[config.mk]
export PLATFORM = asap7
export DESIGN_NAME = requant_scheduler
export DESIGN_NICKNAME = d
export VERILOG_FILES = /design/src/rtl/requant_scheduler.sv
export SDC_FILE = /design/constraint.sdc
export NUM_CORES = 1
export LEC_CHECK = 0
export BUFFER_PORTS_ARGS = -buffer_cell BUFx2_ASAP7_75t_R
export CORE_ASPECT_RATIO = 1.75
export CORE_MARGIN = 1
export CORE_UTILIZATION = 50
export CORNER = BC
export DETAILED_ROUTE_END_ITERATION = 8
export PLACE_DENSITY = 0.75
export SYNTH_ARGS = -nofsm -noshare
export SYNTH_HDL_FRONTEND = slang
export SYNTH_SLANG_ARGS = --single-unit
[constraint.sdc]
# times in ps, capacitances in fF
create_clock -name clk -period 1140 [get_ports clk]
set_input_delay 228 -clock clk [delete_from_list [all_inputs] [get_ports clk]]
set_output_delay 228 -clock clk [all_outputs]
set_load 0.5 [all_outputs]
[src/rtl/requant_scheduler.sv]
// rtl/requant_scheduler.sv - round-robin lane arbiter feeding one shared 3-stage requantization pipeline
// Produces tagged 8-bit results with backpressure and a per-layer completion pulse.
module requant_scheduler #(
   parameter int          N_LANES                = 4,
   parameter int          Z_WEIGHTS              = 5,
   parameter logic [31:0] M_MUL                  = 32'd2094967296,
   parameter int          BIAS_PRECISION         = 32,
   parameter int          OUTPUT_STAGE_PRECISION = 64,
   parameter int          OUTS_PER_LAYER         = 16
) (
   input  logic                              clk,
   input  logic                              rst_n,
   input  logic [N_LANES-1:0]                lane_valid,
   input  logic [N_LANES*BIAS_PRECISION-1:0] lane_acc,
   input  logic [N_LANES*BIAS_PRECISION-1:0] lane_ai,
   output logic [N_LANES-1:0]                lane_ready,
   input  logic                              cfg_we,
   input  logic [$clog2(N_LANES)-1:0]        cfg_addr,
   input  logic [BIAS_PRECISION-1:0]         cfg_bias,
   output logic                              out_valid,
   input  logic                              out_ready,
   output logic [7:0]                        out_data,
   output logic [$clog2(N_LANES)-1:0]        out_lane,
   output logic                              layer_done
);
   localparam int AW = $clog2(N_LANES);
   localparam int BP = BIAS_PRECISION;
   localparam int OP = OUTPUT_STAGE_PRECISION;
   localparam int CW = $clog2(OUTS_PER_LAYER + 1);

   logic          advance, transfer;
   logic [AW-1:0] ptr, grant_idx, idx;
   logic          found;

   logic                 s1_v, s2_v;
   logic signed [BP-1:0] s1_acc, s1_ai, s1_bias, s2_bias;
   logic [AW-1:0]        s1_tag, s2_tag;
   logic signed [OP-1:0] diff, prod_c, s2_prod, r;
   logic signed [BP-1:0] bias_tbl [N_LANES];
   logic [CW-1:0]        out_cnt;
   logic                 out_xfer;
   logic                 unused_bits;

   assign advance  = !out_valid || out_ready;
   assign out_xfer = out_valid && out_ready;

   // Search starts at the pointer; rst_n gating keeps grants low while reset is held.
   always_comb begin
      lane_ready = '0;
      grant_idx  = '0;
      found      = 1'b0;
      idx        = '0;
      if (advance && rst_n) begin
         for (int o = 0; o < N_LANES; o++) begin
            idx = AW'((32'(ptr) + o) % N_LANES);
            if (!found && lane_valid[idx]) begin
               found          = 1'b1;
               lane_ready[idx] = 1'b1;
               grant_idx      = idx;
            end
         end
      end
   end

   assign transfer = found;

   assign diff   = OP'(s1_acc) - OP'(Z_WEIGHTS) * OP'(s1_ai);
   assign prod_c = diff * $signed({{(OP-32){1'b0}}, M_MUL});
   assign r      = (s2_prod >>> 32) + OP'(s2_bias);
   assign unused_bits = ^r[OP-1:8];

   always_ff @(posedge clk or negedge rst_n) begin
      if (!rst_n) begin
         ptr <= '0;
         for (int i = 0; i < N_LANES; i++) bias_tbl[i] <= '0;
      end else begin
         if (cfg_we && (32'(cfg_addr) < N_LANES)) bias_tbl[cfg_addr] <= cfg_bias;
         if (transfer) ptr <= (grant_idx == AW'(N_LANES - 1)) ? '0 : grant_idx + 1'b1;
      end
   end

   always_ff @(posedge clk or negedge rst_n) begin
      if (!rst_n) begin
         s1_v      <= 1'b0;
         s1_acc    <= '0;
         s1_ai     <= '0;
         s1_bias   <= '0;
         s1_tag    <= '0;
         s2_v      <= 1'b0;
         s2_prod   <= '0;
         s2_bias   <= '0;
         s2_tag    <= '0;
         out_valid <= 1'b0;
         out_data  <= '0;
         out_lane  <= '0;
      end else if (advance) begin
         s1_v <= transfer;
         if (transfer) begin
            s1_acc  <= lane_acc[BP*grant_idx +: BP];
            s1_ai   <= lane_ai[BP*grant_idx +: BP];
            s1_bias <= bias_tbl[grant_idx];
            s1_tag  <= grant_idx;
         end
         s2_v <= s1_v;
         if (s1_v) begin
            s2_prod <= prod_c;
            s2_bias <= s1_bias;
            s2_tag  <= s1_tag;
         end
         out_valid <= s2_v;
         if (s2_v) begin
            out_data <= r[7:0];
            out_lane <= s2_tag;
         end
      end
   end

   always_ff @(posedge clk or negedge rst_n) begin
      if (!rst_n) out_cnt <= '0;
      else if (out_xfer) out_cnt <= (out_cnt == CW'(OUTS_PER_LAYER - 1)) ? '0 : out_cnt + 1'b1;
   end

   assign layer_done = out_xfer && (out_cnt == CW'(OUTS_PER_LAYER - 1));
endmodule

# ---- Yosys cells after proc, flatten, opt, wreduce, memory -nomap -nowiden
# Cells that the tools add are included.
dict set report classes {
  n_addsub 7
  n_mul 2
  order_cmp 11
  n_eq_ne 2
  n_shift 2
  n_mux 45
  bitwise_logic 5
  n_reduce_logical 19
}
# cell n
set op_table {}
lappend op_table {{variable part select 128 x 8 -> 32 bit} 2}
lappend op_table {{bitwise mux 128 bit} 1}
lappend op_table {{binary-select mux 32 bit (select 2 bit)} 1}
lappend op_table {{demux 32 bit (select 2 bit)} 1}
lappend op_table {{multiplier 37 x 23 -> 31 bit (second input constant)} 1}
lappend op_table {{subtractor 32 x 36 -> 37 bit} 1}
lappend op_table {{multiplier 4 x 32 -> 36 bit (first input constant)} 1}
lappend op_table {{2-to-1 mux 32 bit} 1}
lappend op_table {{2-to-1 mux 4 bit} 8}
lappend op_table {{2-to-1 mux 1 bit} 16}
lappend op_table {{2-to-1 mux 8 bit} 2}
lappend op_table {{< comparator 2 x 3 -> 1 bit (second input constant)} 4}
lappend op_table {{2-to-1 mux 2 bit} 6}
lappend op_table {{bitwise OR 4 bit} 3}
lappend op_table {{logical AND 1 bit} 11}
lappend op_table {{adder 8 bit} 1}
lappend op_table {{binary-select mux 1 bit (select 2 bit)} 4}
lappend op_table {{demux 1 bit (select 2 bit)} 4}
lappend op_table {{>= comparator 2 x 1 -> 1 bit (second input constant)} 4}
lappend op_table {{>= comparator 3 bit (second input constant)} 2}
lappend op_table {{inverter 2 -> 3 bit} 2}
lappend op_table {{AND reduction 2 bit} 3}
lappend op_table {{adder 5 x 1 -> 5 bit (second input constant)} 1}
lappend op_table {{equality test 5 x 4 -> 1 bit (second input constant)} 1}
lappend op_table {{7 further kinds} 12}
dict set report word_totals {
  reg_bits 263
  input_bits 298
  out_inout_bits 16
  wordCells 111
}

# ---- Logic depth before layout (Yosys ltp)
# Gate-level depths: netlist of the first run.
dict set report depth {
  ltp_word 20
  ltp_mapped 46
  depth_no_buf 45
}

# ---- Least setup slack after synthesis of the first run
# OpenSTA, ideal clock, no wires.
dict set report synth_path {
  kind {reg2reg}
  start {register s1_acc[3]}
  end {register s2_prod[39]}
  setup_time_ps 14.7
  arrival_ps 1103.9
  required_time_ps 1125.3
  slack_ps 21.5
  path_stages_with_launch 46
  path_buffers 1
  period_less_slack_ps 1118.5
  path_cell_list {DFFASRHQNx1 -> XOR2x2 -> OR2x2 -> BUFx3 -> FAx1 -> AO21x1 -> NAND2x1 -> AO221x1 -> AO221x1 -> AO21x1 -> AO21x1 -> AO32x1 -> MAJx2 -> MAJx2 -> MAJx2 -> MAJx2 -> MAJx2 -> MAJx2 -> (+10 left out) -> XNOR2x2 -> XNOR2x2 -> XNOR2x2 -> XNOR2x2 -> XNOR2x2 -> XNOR2x2 -> XNOR2x2 -> XNOR2x2 -> XNOR2x2 -> XNOR2x2 -> XNOR2x1 -> XNOR2x1 -> XNOR2x1 -> XNOR2x1 -> XNOR2x2 -> XNOR2x1 -> XNOR2x1 -> OA21x2}
}
dict set report synth_via {
  elab_chain_len 2
}
# item line
set synth_lines {}
lappend synth_lines {{start, declared} 36} ;# logic signed [BP-1:0] s1_acc, s1_ai, s1_bias, s2_bias;
lappend synth_lines {{start signal, assigned} 99} ;# s1_acc <= lane_acc[BP*grant_idx +: BP];
lappend synth_lines {{subtractor 32 x 36 -> 37 bit} 67} ;# assign diff = OP'(s1_acc) - OP'(Z_WEIGHTS) * OP'(s1_ai);
lappend synth_lines {{multiplier 37 x 23 -> 31 bit} 68} ;# assign prod_c = diff * $signed({{(OP-32){1'b0}}, M_MUL});
lappend synth_lines {{end signal, assigned} 106} ;# s2_prod <= prod_c;
lappend synth_lines {{end, declared} 38} ;# logic signed [OP-1:0] diff, prod_c, s2_prod, r;
# No other way between the ends.
# A chain may end at the register's enable or synchronous reset.

# ---- Final worst setup path of the first run
dict set report layout_path {
  start {register s1_acc[5]}
  end {register s2_prod[39]}
}
# Same word-level chain as after synthesis.

==> tab_implementation.tex, run 1 <==
\begin{tabular}{lr}
\hline
Metric & Value \\
\hline
\multicolumn{2}{l}{\textbf{Synthesis}} \\
\quad Post-synth design cell area & 273 um2 \\
\quad Number of library cell types mapped by synthesis & 44 \\
\quad Top-count cell post-synth & INVx1 \\
\quad Most used standard cells in the synthesized netlist & INVx1, XNOR2x2, FAx1 \\
\quad Largest cells by area after synthesis & DFFASRHQNx1, FAx1, XNOR2x2, XOR2x2, AO21x1 \\
\quad Number of storage elements in the synthesis netlist & 142 \\
\quad Fraction of synthesis flops using an asynchronous set or reset pin & 100\% \\
\quad Register area share after synthesis & 19.7\% \\
\quad Warning count from the yosys run & 1 \\
\quad Primary flip-flop cell chosen by synthesis mapping & DFFASRHQNx1 \\
\quad Post-synthesis average cell area & 0.129 um2 \\
\quad Synth top area share & 19.7\% \\
\quad Leading area contributor after synthesis & DFFASRHQNx1 \\
\quad Cells after synthesis & 2120 \\
\multicolumn{2}{l}{\textbf{Clock tree}} \\
\quad Post-CTS Resized & 0 \\
\quad TritonCTS clock tree & done \\
\quad Cts hold-fix bufs & 0 \\
\quad Inserted Clock Buffers & 17 \\
\quad Longest Clk Path Bufs & 2 \\
\quad H-tree depth & 4 \\
\quad CTS Sinks & 142 \\
\quad CTS root buf & BUFx8 \\
\quad Clock-pin slew on the worst setup and hold paths & 12 ps \\
\quad Clock latency of the later-clocked register in the worst-skew pair & 67 ps \\
\multicolumn{2}{l}{\textbf{Global route}} \\
\quad Global route total overflow & 0 \\
\quad First-pass GRT wire length & 9690 um \\
\quad Maximum number of pins on one net before global-route repair & 84 \\
\quad Via count of the first global-routing pass & 19300 \\
\quad Gr usage total & 11.6\% \\
\multicolumn{2}{l}{\textbf{Timing}} \\
\quad Ratio of final minimum period to clock period & 97.7\% \\
\quad Number of endpoints failing setup at the final stage & 0 \\
\quad RSZ-0062 raised after global routing & true \\
\quad Slew HR & 30.1\% \\
\quad Post-Route Skew & 14.3 ps \\
\quad Least-Margin Pin Slew & 224 ps \\
\quad Slew Limit Fails & 0 \\
\quad Slack of the critical path & 25.8 ps \\
\quad Final Critical Period & 1114 ps \\
\quad Highest Clock Rate & 0.897 GHz \\
\quad Hold violation total from the final report & 0 \\
\multicolumn{2}{l}{\textbf{Die}} \\
\quad Die H & 32.9 um \\
\quad Total Die Area & 647 um2 \\
\quad Standard-cell row count & 114 \\
\quad Area of the core region & 542 um2 \\
\quad Initial core utilization & 50.4\% \\
\quad Width of the die & 19.7 um \\
\quad I/O pin total & 314 \\
\multicolumn{2}{l}{\textbf{Drt}} \\
\quad Drt first pass iters & 4 \\
\quad Post-DR vias/cell & 7.06 \\
\quad Routed vias & 19500 \\
\quad DRT M2 WL & 1750 um \\
\quad Sum of routed wire length over all layers & 6060 um \\
\quad Wire length per cell after detailed routing & 2.20 um \\
\quad DRC violations left & 0 \\
\quad Initial DRC count & 595 \\
\quad Routed wire length on M3 & 3530 um \\
\quad M4 routed WL & 591 um \\
\quad Antenna Violating Nets Remaining & 0 \\
\multicolumn{2}{l}{\textbf{Critical path}} \\
\quad Worst setup path startpoint & s1\_acc[5] \\
\quad Critical Path Max Stage Delay & 50 ps \\
\quad Cell with the most instances on the worst path & XNOR2x2 \\
\quad Capturing element type of the critical path & flop \\
\quad Crit path max-delay cell type & FAx1 \\
\quad Critical path required time & 1190 ps \\
\quad Startpoint class of the critical path & flop \\
\quad Worst Path Arrival & 1164 ps \\
\quad Type of the worst setup path & flop to flop \\
\quad FF-to-FF Start & s1\_acc[5] \\
\quad Maximum fanout along the worst path & 3 \\
\multicolumn{2}{l}{\textbf{Finish}} \\
\quad Number of nets at the end of the flow & 3013 \\
\quad Layout area overhead & 14.8\% \\
\quad Share of cells above drive strength 1 & 43.3\% \\
\quad Antenna cells & 0 \\
\multicolumn{2}{l}{\textbf{Place}} \\
\quad Half-perimeter wire length after placement & 5150 um \\
\quad Number of buffers inserted by port buffering & 281 \\
\quad Setup slack after placement & 7.47 ps \\
\quad Weighted congestion at the end of routability-driven global placement & 0.634 \\
\multicolumn{2}{l}{\textbf{Status}} \\
\quad Status & finished, final reports clean \\
\multicolumn{2}{l}{\textbf{Worst hold path}} \\
\quad Worst hold start & s1\_tag[1] \\
\quad Tightest Hold Check Type & flop to flop \\
\multicolumn{2}{l}{\textbf{Run}} \\
\quad Number of maximum-capacitance constraint violations & 0 \\
\hline
\end{tabular}
final timing paths:
check | slack [ps] | endpoint | depth (start not counted)
max | 26 | s2_prod[39] | 44
min | 39 | s1_tag[1] | 1
max reg2reg | 26 | s2_prod[39] | 44
min reg2reg | 39 | s1_tag[1] | 1
max in group asynchronous | 815 | s1_acc[1] | 2
min in group asynchronous | 175 | bias_tbl[4] | 1
cells by family after synthesis:
group,after synthesis,share of synthesized area (%)
AND/OR/NAND/NOR,502,16.2
AO/OA/AOI/OAI,440,18.3
flip-flops,142,19.7
buffers and inverters,436,8.04
other,1,0.0160
adder cells (fa/ha/maj),263,17.9
XOR/XNOR,336,19.8
state kept, by name, indices dropped and copies added, names as in the netlist, 5 cells and up:
name      cells
out_data      8
s1_bias       8
s2_prod       8
bias_tbl     32
out_cnt       5
s1_acc       31
s1_ai        31
s2_bias       8
critical path, delay by kind of cell (launching register included):
kind                       cells  cell delay (ps)
xor gates and xnor gates      22              501
buffers and inverters          3               45
adders and majority gates     12              347
AOI/OAI and AO/OA              7              154
DFF                            1               45
per-stage QoR:
stage	util (%)	hold slack, ps	cell area, um2	std cells	setup TNS (ps)
floorplan	-	36.7	279	2261	0
global placement	55.9	37.9	303	2715	0
detailed placement	55.9	38.6	303	2716	0
CTS	57.7	38.8	312	2748	0
global route	57.8	40.6	313	2758	-3.52
finish	57.8	38.8	313	2758	0
what timing repair did:
action | CTS | global route
endpoints found under the hold margin | 0 | 0
setup buffers | 0 | 10
endpoints found under the setup margin | 0 | 1
routing by layer:
metal  track usage (%)  share of wire, %  up-vias
M7                   0                 0        -
M6                   0                 0        0
M5                2.93               3.1        0
M4                3.38               9.7      127
M3                27.8                58     1169
M2                21.4                29    11000
M1                   -                 -     7115
cells in the final DEF (no fill, tap or decap), drive strengths merged, types with 8 or more instances in the layout:
master	synthesis	final
MAJ	65	65
TIEHI	1	142
OA21	96	96
XOR2	111	111
AND3	100	100
OR2	40	40
OR3	27	27
AO21	185	185
OA211	14	14
AND2	110	110
AO222	62	62
AO221	11	11
INV	343	347
XNOR2	225	225
NOR2	111	111
OAI21	19	19
NAND2	101	101
OA222	8	8
DFFASRHQN	142	142
FA	198	198
CKINVDC	0	11
BUF	93	347
AOI21	23	23
cell type report:
cell class                 count  area, um2
timing repair buffer         330       25.0
multi-input combinational   1541        197
tie                          142       6.21
fill                        2695        229
tap                          228       6.65
clock inverter                15       4.04
inverter                     343       15.1
sequential                   142       53.8
clock buffer                  17       5.31
Power of run 1 is not shown: default switching activity piles up to over one toggle a cycle in this logic, so the estimate is an artifact.
==> inputs of run 2 (changes only) <==
- CORE_UTILIZATION: 50 -> 40
- PLACE_DENSITY: 0.75 -> default
==> tab_implementation.tex, run 2 (synthesized netlist as in run 1, its figures left out) <==
\begin{tabular}{lr}
\hline
Metric & Value \\
\hline
\multicolumn{2}{l}{\textbf{Status}} \\
\quad Status & finished, final reports clean \\
\multicolumn{2}{l}{\textbf{Worst hold path}} \\
\quad Tightest Hold Check Type & flop to flop \\
\quad Cell depth of the worst min-delay path & 1 \\
\quad Worst hold start & s1\_tag[0] \\
\multicolumn{2}{l}{\textbf{Place}} \\
\quad Setup slack after placement & 7.27 ps \\
\quad Half-perimeter wire length after placement & 5420 um \\
\quad Weighted congestion at the end of routability-driven global placement & 0.602 \\
\quad Number of buffers inserted by port buffering & 281 \\
\multicolumn{2}{l}{\textbf{Clock tree}} \\
\quad CTS Sinks & 142 \\
\quad H-tree depth & 4 \\
\quad Inserted Clock Buffers & 17 \\
\quad Cts hold-fix bufs & 0 \\
\quad Longest Clk Path Bufs & 2 \\
\quad CTS root buf & BUFx8 \\
\quad Post-CTS Resized & 0 \\
\quad Clock-pin slew on the worst setup and hold paths & 11 ps \\
\quad TritonCTS clock tree & done \\
\quad Clock latency of the later-clocked register in the worst-skew pair & 66 ps \\
\multicolumn{2}{l}{\textbf{Finish}} \\
\quad Registers with the most flip-flops & bias\_tbl: 32 flops, s1\_acc: 31 flops, s1\_ai: 31 flops \\
\quad Layout area overhead & 15.1\% \\
\quad Antenna cells & 0 \\
\quad Register Area & 53.8 um2 \\
\quad Most used cells in the layout excluding fill and tap cells & INVx1, BUFx2, XNOR2x2 \\
\quad Largest register by flop count & bias\_tbl \\
\quad Most frequent standard cell in the layout excluding fill and tap cells & INVx1 \\
\quad Share of cells above drive strength 1 & 43.3\% \\
\quad Number of flip-flops under the largest register name & 32 \\
\quad Total of fill cells in the finished design & 3494 \\
\quad Area occupied by multi-input gates & 197 um2 \\
\quad Number of nets at the end of the flow & 3015 \\
\multicolumn{2}{l}{\textbf{Die}} \\
\quad Die H & 36.6 um \\
\quad Standard-cell row count & 127 \\
\quad I/O pin total & 314 \\
\quad Initial core utilization & 40.4\% \\
\quad Area of the core region & 676 um2 \\
\quad Width of the die & 21.7 um \\
\quad Total Die Area & 795 um2 \\
\multicolumn{2}{l}{\textbf{Drt}} \\
\quad Drt first pass iters & 4 \\
\quad Post-DR vias/cell & 6.93 \\
\quad Wire length per cell after detailed routing & 2.30 um \\
\quad Initial DRC count & 406 \\
\quad Sum of routed wire length over all layers & 6400 um \\
\quad DRC violations left & 0 \\
\quad Routed vias & 19300 \\
\quad Antenna Violating Nets Remaining & 0 \\
\multicolumn{2}{l}{\textbf{Critical path}} \\
\quad Capturing element type of the critical path & flop \\
\quad Crit path max-delay cell type & FAx1 \\
\quad Startpoint class of the critical path & flop \\
\quad Maximum fanout along the worst path & 3 \\
\quad Count of cell instances traversed by the critical path & 44 \\
\quad Top cell family by delay on the critical path & XOR/XNOR gates \\
\quad WP buf/inv & 3 \\
\quad Depth of the most critical reg-to-reg path & 44 \\
\quad Critical path required time & 1189 ps \\
\quad Cell with the most instances on the worst path & XNOR2x2 \\
\quad Type of the worst setup path & flop to flop \\
\quad Critical Path Max Stage Delay & 49 ps \\
\quad FF-to-FF Start & s1\_ai[5] \\
\quad Worst Path Arrival & 1167 ps \\
\quad Worst setup path startpoint & s1\_ai[5] \\
\multicolumn{2}{l}{\textbf{Timing}} \\
\quad Least-Margin Pin Slew & 249 ps \\
\quad Ratio of final minimum period to clock period & 98.1\% \\
\quad Post-Route Skew & 11.3 ps \\
\quad Highest Clock Rate & 0.895 GHz \\
\quad Final Critical Period & 1118 ps \\
\quad Hold violation total from the final report & 0 \\
\quad Slew HR & 22.2\% \\
\quad Slack of the critical path & 22.1 ps \\
\quad Slew Limit Fails & 0 \\
\quad Hold Worst Slack & 38.7 ps \\
\quad Number of endpoints failing setup at the final stage & 0 \\
\quad RSZ-0062 raised after global routing & true \\
\multicolumn{2}{l}{\textbf{Global route}} \\
\quad Global-route M4 utilization & 2.98\% \\
\quad GR Util M3 & 23.0\% \\
\quad First-pass GRT wire length & 10000 um \\
\quad Maximum number of pins on one net before global-route repair & 85 \\
\quad Global route total overflow & 0 \\
\quad GR M2 Demand/Resource & 18.8\% \\
\quad Via count of the first global-routing pass & 19100 \\
\quad Gr usage total & 9.76\% \\
\quad Busiest layer in global routing & M3 \\
\multicolumn{2}{l}{\textbf{Run}} \\
\quad Number of maximum-capacitance constraint violations & 0 \\
\hline
\end{tabular}
-- run 2: what timing repair did --
action / 4_1_cts / 5_1_grt
setup endpoints to repair: 0 / 1
setup buffers: 0 / 6
endpoints found under the hold margin: 0 / 0
-- run 2: area by class of cell --
type	instances	share of cell area, %
clock buffers	18	1.75
clock inverters	14	1.19
inverters	343	4.80
multi-input cells	1541	62.8
flip-flops and latches	142	17.1
well taps	254	2.36
tie cells	142	1.98
repair buffers	332	8.00
-- run 2: layer usage --
layer	routed length (um)	vias to the layer above
M1	-	7120
M2	2060	11100
M3	3650	940
M4	535	116
M5	141	4
M6	0	2
M7	5	-
-- run 2: path summary, 6_finish.rpt --
check / slack (ps) / to
max: 22 / s2_prod[39]
min: 39 / s1_tag[0]
max reg2reg: 22 / s2_prod[39]
min reg2reg: 39 / s1_tag[0]
max in group asynchronous: 810 / s1_acc[0]
min in group asynchronous: 178 / out_cnt[1]
-- run 2: per-stage QoR --
stage	setup TNS (ps)	std cells	utilization, %	area, um2
floorplan	0	2261	-	279
global placement	0	2748	45.0	304
detailed placement	0	2748	45.0	304
CTS	0	2780	46.4	314
global route	-6.08	2786	46.5	314
finish	0	2786	46.5	314
Power of run 2 is left out for the same reason.
==> inputs of run 3 (changes only) <==
- ABC_CLOCK_PERIOD_IN_PS: default -> 1140
- SETUP_SLACK_MARGIN: default -> 50.0
==> tab_implementation.tex, run 3 (synthesized netlist as in run 1, its figures left out) <==
\begin{tabular}{lr}
\hline
Metric & Value \\
\hline
\multicolumn{2}{l}{\textbf{Clock tree}} \\
\quad CTS root buf & BUFx8 \\
\quad CTS Sinks & 142 \\
\quad Cts hold-fix bufs & 0 \\
\quad TritonCTS clock tree & done \\
\quad Clock-pin slew on the worst setup and hold paths & 11 ps \\
\quad Longest Clk Path Bufs & 2 \\
\quad Clock latency of the later-clocked register in the worst-skew pair & 68 ps \\
\quad H-tree depth & 4 \\
\quad Inserted Clock Buffers & 17 \\
\multicolumn{2}{l}{\textbf{Critical path}} \\
\quad Capturing element type of the critical path & flop \\
\quad Startpoint class of the critical path & flop \\
\quad Crit path max-delay cell type & FAx1 \\
\quad Critical Path Max Stage Delay & 48 ps \\
\quad Worst Path Arrival & 1159 ps \\
\quad Maximum fanout along the worst path & 3 \\
\quad Type of the worst setup path & flop to flop \\
\quad Critical path required time & 1191 ps \\
\quad Cell with the most instances on the worst path & XNOR2x2 \\
\multicolumn{2}{l}{\textbf{Finish}} \\
\quad Antenna cells & 0 \\
\quad Most used cells in the layout excluding fill and tap cells & INVx1, BUFx2, XNOR2x2 \\
\quad Layout area overhead & 14.3\% \\
\quad Largest register by flop count & bias\_tbl \\
\quad Number of nets at the end of the flow & 3017 \\
\quad Registers with the most flip-flops & bias\_tbl: 32 flops, s1\_acc: 31 flops, s1\_ai: 31 flops \\
\quad Share of cells above drive strength 1 & 43.4\% \\
\quad Most frequent standard cell in the layout excluding fill and tap cells & INVx1 \\
\quad Number of flip-flops under the largest register name & 32 \\
\quad Layout Utilization & 46.2\% \\
\multicolumn{2}{l}{\textbf{Place}} \\
\quad Weighted congestion at the end of routability-driven global placement & 0.611 \\
\quad Number of buffers inserted by port buffering & 281 \\
\quad Setup slack after placement & -3.98 ps \\
\quad Half-perimeter wire length after placement & 5350 um \\
\multicolumn{2}{l}{\textbf{Timing}} \\
\quad Ratio of final minimum period to clock period & 97.2\% \\
\quad Hold violation total from the final report & 0 \\
\quad Hold Worst Slack & 37.6 ps \\
\quad Slew Limit Fails & 38 \\
\quad Number of endpoints failing setup at the final stage & 0 \\
\quad Post-Route Skew & 13.8 ps \\
\quad Slew HR & -15.6\% \\
\quad Slack of the critical path & 32.2 ps \\
\quad RSZ-0062 raised after global routing & true \\
\quad Sum of negative setup slack & 0 ps \\
\quad Highest Clock Rate & 0.903 GHz \\
\quad Final Critical Period & 1108 ps \\
\quad Least-Margin Pin Slew & 370 ps \\
\multicolumn{2}{l}{\textbf{Drt}} \\
\quad Sum of routed wire length over all layers & 6330 um \\
\quad Initial DRC count & 464 \\
\quad Wire length per cell after detailed routing & 2.27 um \\
\quad Routed vias & 19300 \\
\quad Antenna Violating Nets Remaining & 0 \\
\quad Drt first pass iters & 4 \\
\quad DRC violations left & 0 \\
\quad Post-DR vias/cell & 6.92 \\
\multicolumn{2}{l}{\textbf{Global route}} \\
\quad Gr usage total & 9.65\% \\
\quad Via count of the first global-routing pass & 19000 \\
\quad Maximum number of pins on one net before global-route repair & 116 \\
\quad First-pass GRT wire length & 9920 um \\
\quad Global route total overflow & 0 \\
\multicolumn{2}{l}{\textbf{Die}} \\
\quad Width of the die & 21.7 um \\
\quad Standard-cell row count & 127 \\
\quad Area of the core region & 676 um2 \\
\quad Initial core utilization & 40.4\% \\
\quad Die H & 36.6 um \\
\quad I/O pin total & 314 \\
\quad Total Die Area & 795 um2 \\
\multicolumn{2}{l}{\textbf{Run}} \\
\quad Number of maximum-capacitance constraint violations & 0 \\
\multicolumn{2}{l}{\textbf{Status}} \\
\quad Status & complete, but fails checks \\
\quad Failing checks & max-slew violations \\
\multicolumn{2}{l}{\textbf{Worst hold path}} \\
\quad Tightest Hold Check Type & flop to flop \\
\hline
\end{tabular}
[run 3: metal layers]
metal	routed length (um)	track usage [%]	vias up
M5	162	2.30	2
M4	532	2.91	123
M6	0	0	2
M3	3590	22.6	951
M2	2040	18.6	11100
M7	5	0.0762	-
M1	-	-	7118
[run 3: through the flow]
stage / std cells / instance area, um2
floorplan: 2261 / 279
global placement: 2736 / 303
detailed placement: 2736 / 303
CTS: 2780 / 312
global route: 2786 / 312
finish: 2786 / 312
[run 3: area by class of cell]
class | count | area (um2)
tap | 254 | 7.41
clock inverter | 11 | 1.43
clock buffer | 19 | 5.61
multi-input combinational | 1541 | 197
timing repair buffer | 334 | 25.3
inverter | 343 | 15.1
sequential | 142 | 53.8
fill | 3452 | 364
tie | 142 | 6.21
[run 3: worst max-delay path, delay by kind of cell, from the launching register on]
kind	cells	cell delay [ps]
flip-flops	1	44
XOR/XNOR	22	492
adder cells (fa/ha/maj)	12	337
buffers and inverters	4	63
AO/OA/AOI/OAI	7	155
[run 3: what timing repair did]
action,in CTS,in global routing
pin swaps,22,17
resized for setup,0,0
setup buffers,14,6
endpoints found under the setup margin,1,1
[run 3: final timing paths]
kind,depth (start not counted),slack [ps],to,startpoint
worst min-delay path,1,38,out_valid,s2_v
min in group asynchronous,1,167,out_cnt[0],rst_n
worst max register to register,45,32,s2_prod[39],s1_acc[5]
max in group asynchronous,2,798,s1_ai[2],rst_n
worst max-delay path,45,32,s2_prod[39],s1_acc[5]
worst min register to register,1,38,out_valid,s2_v
Power of run 3 is left out for the same reason.
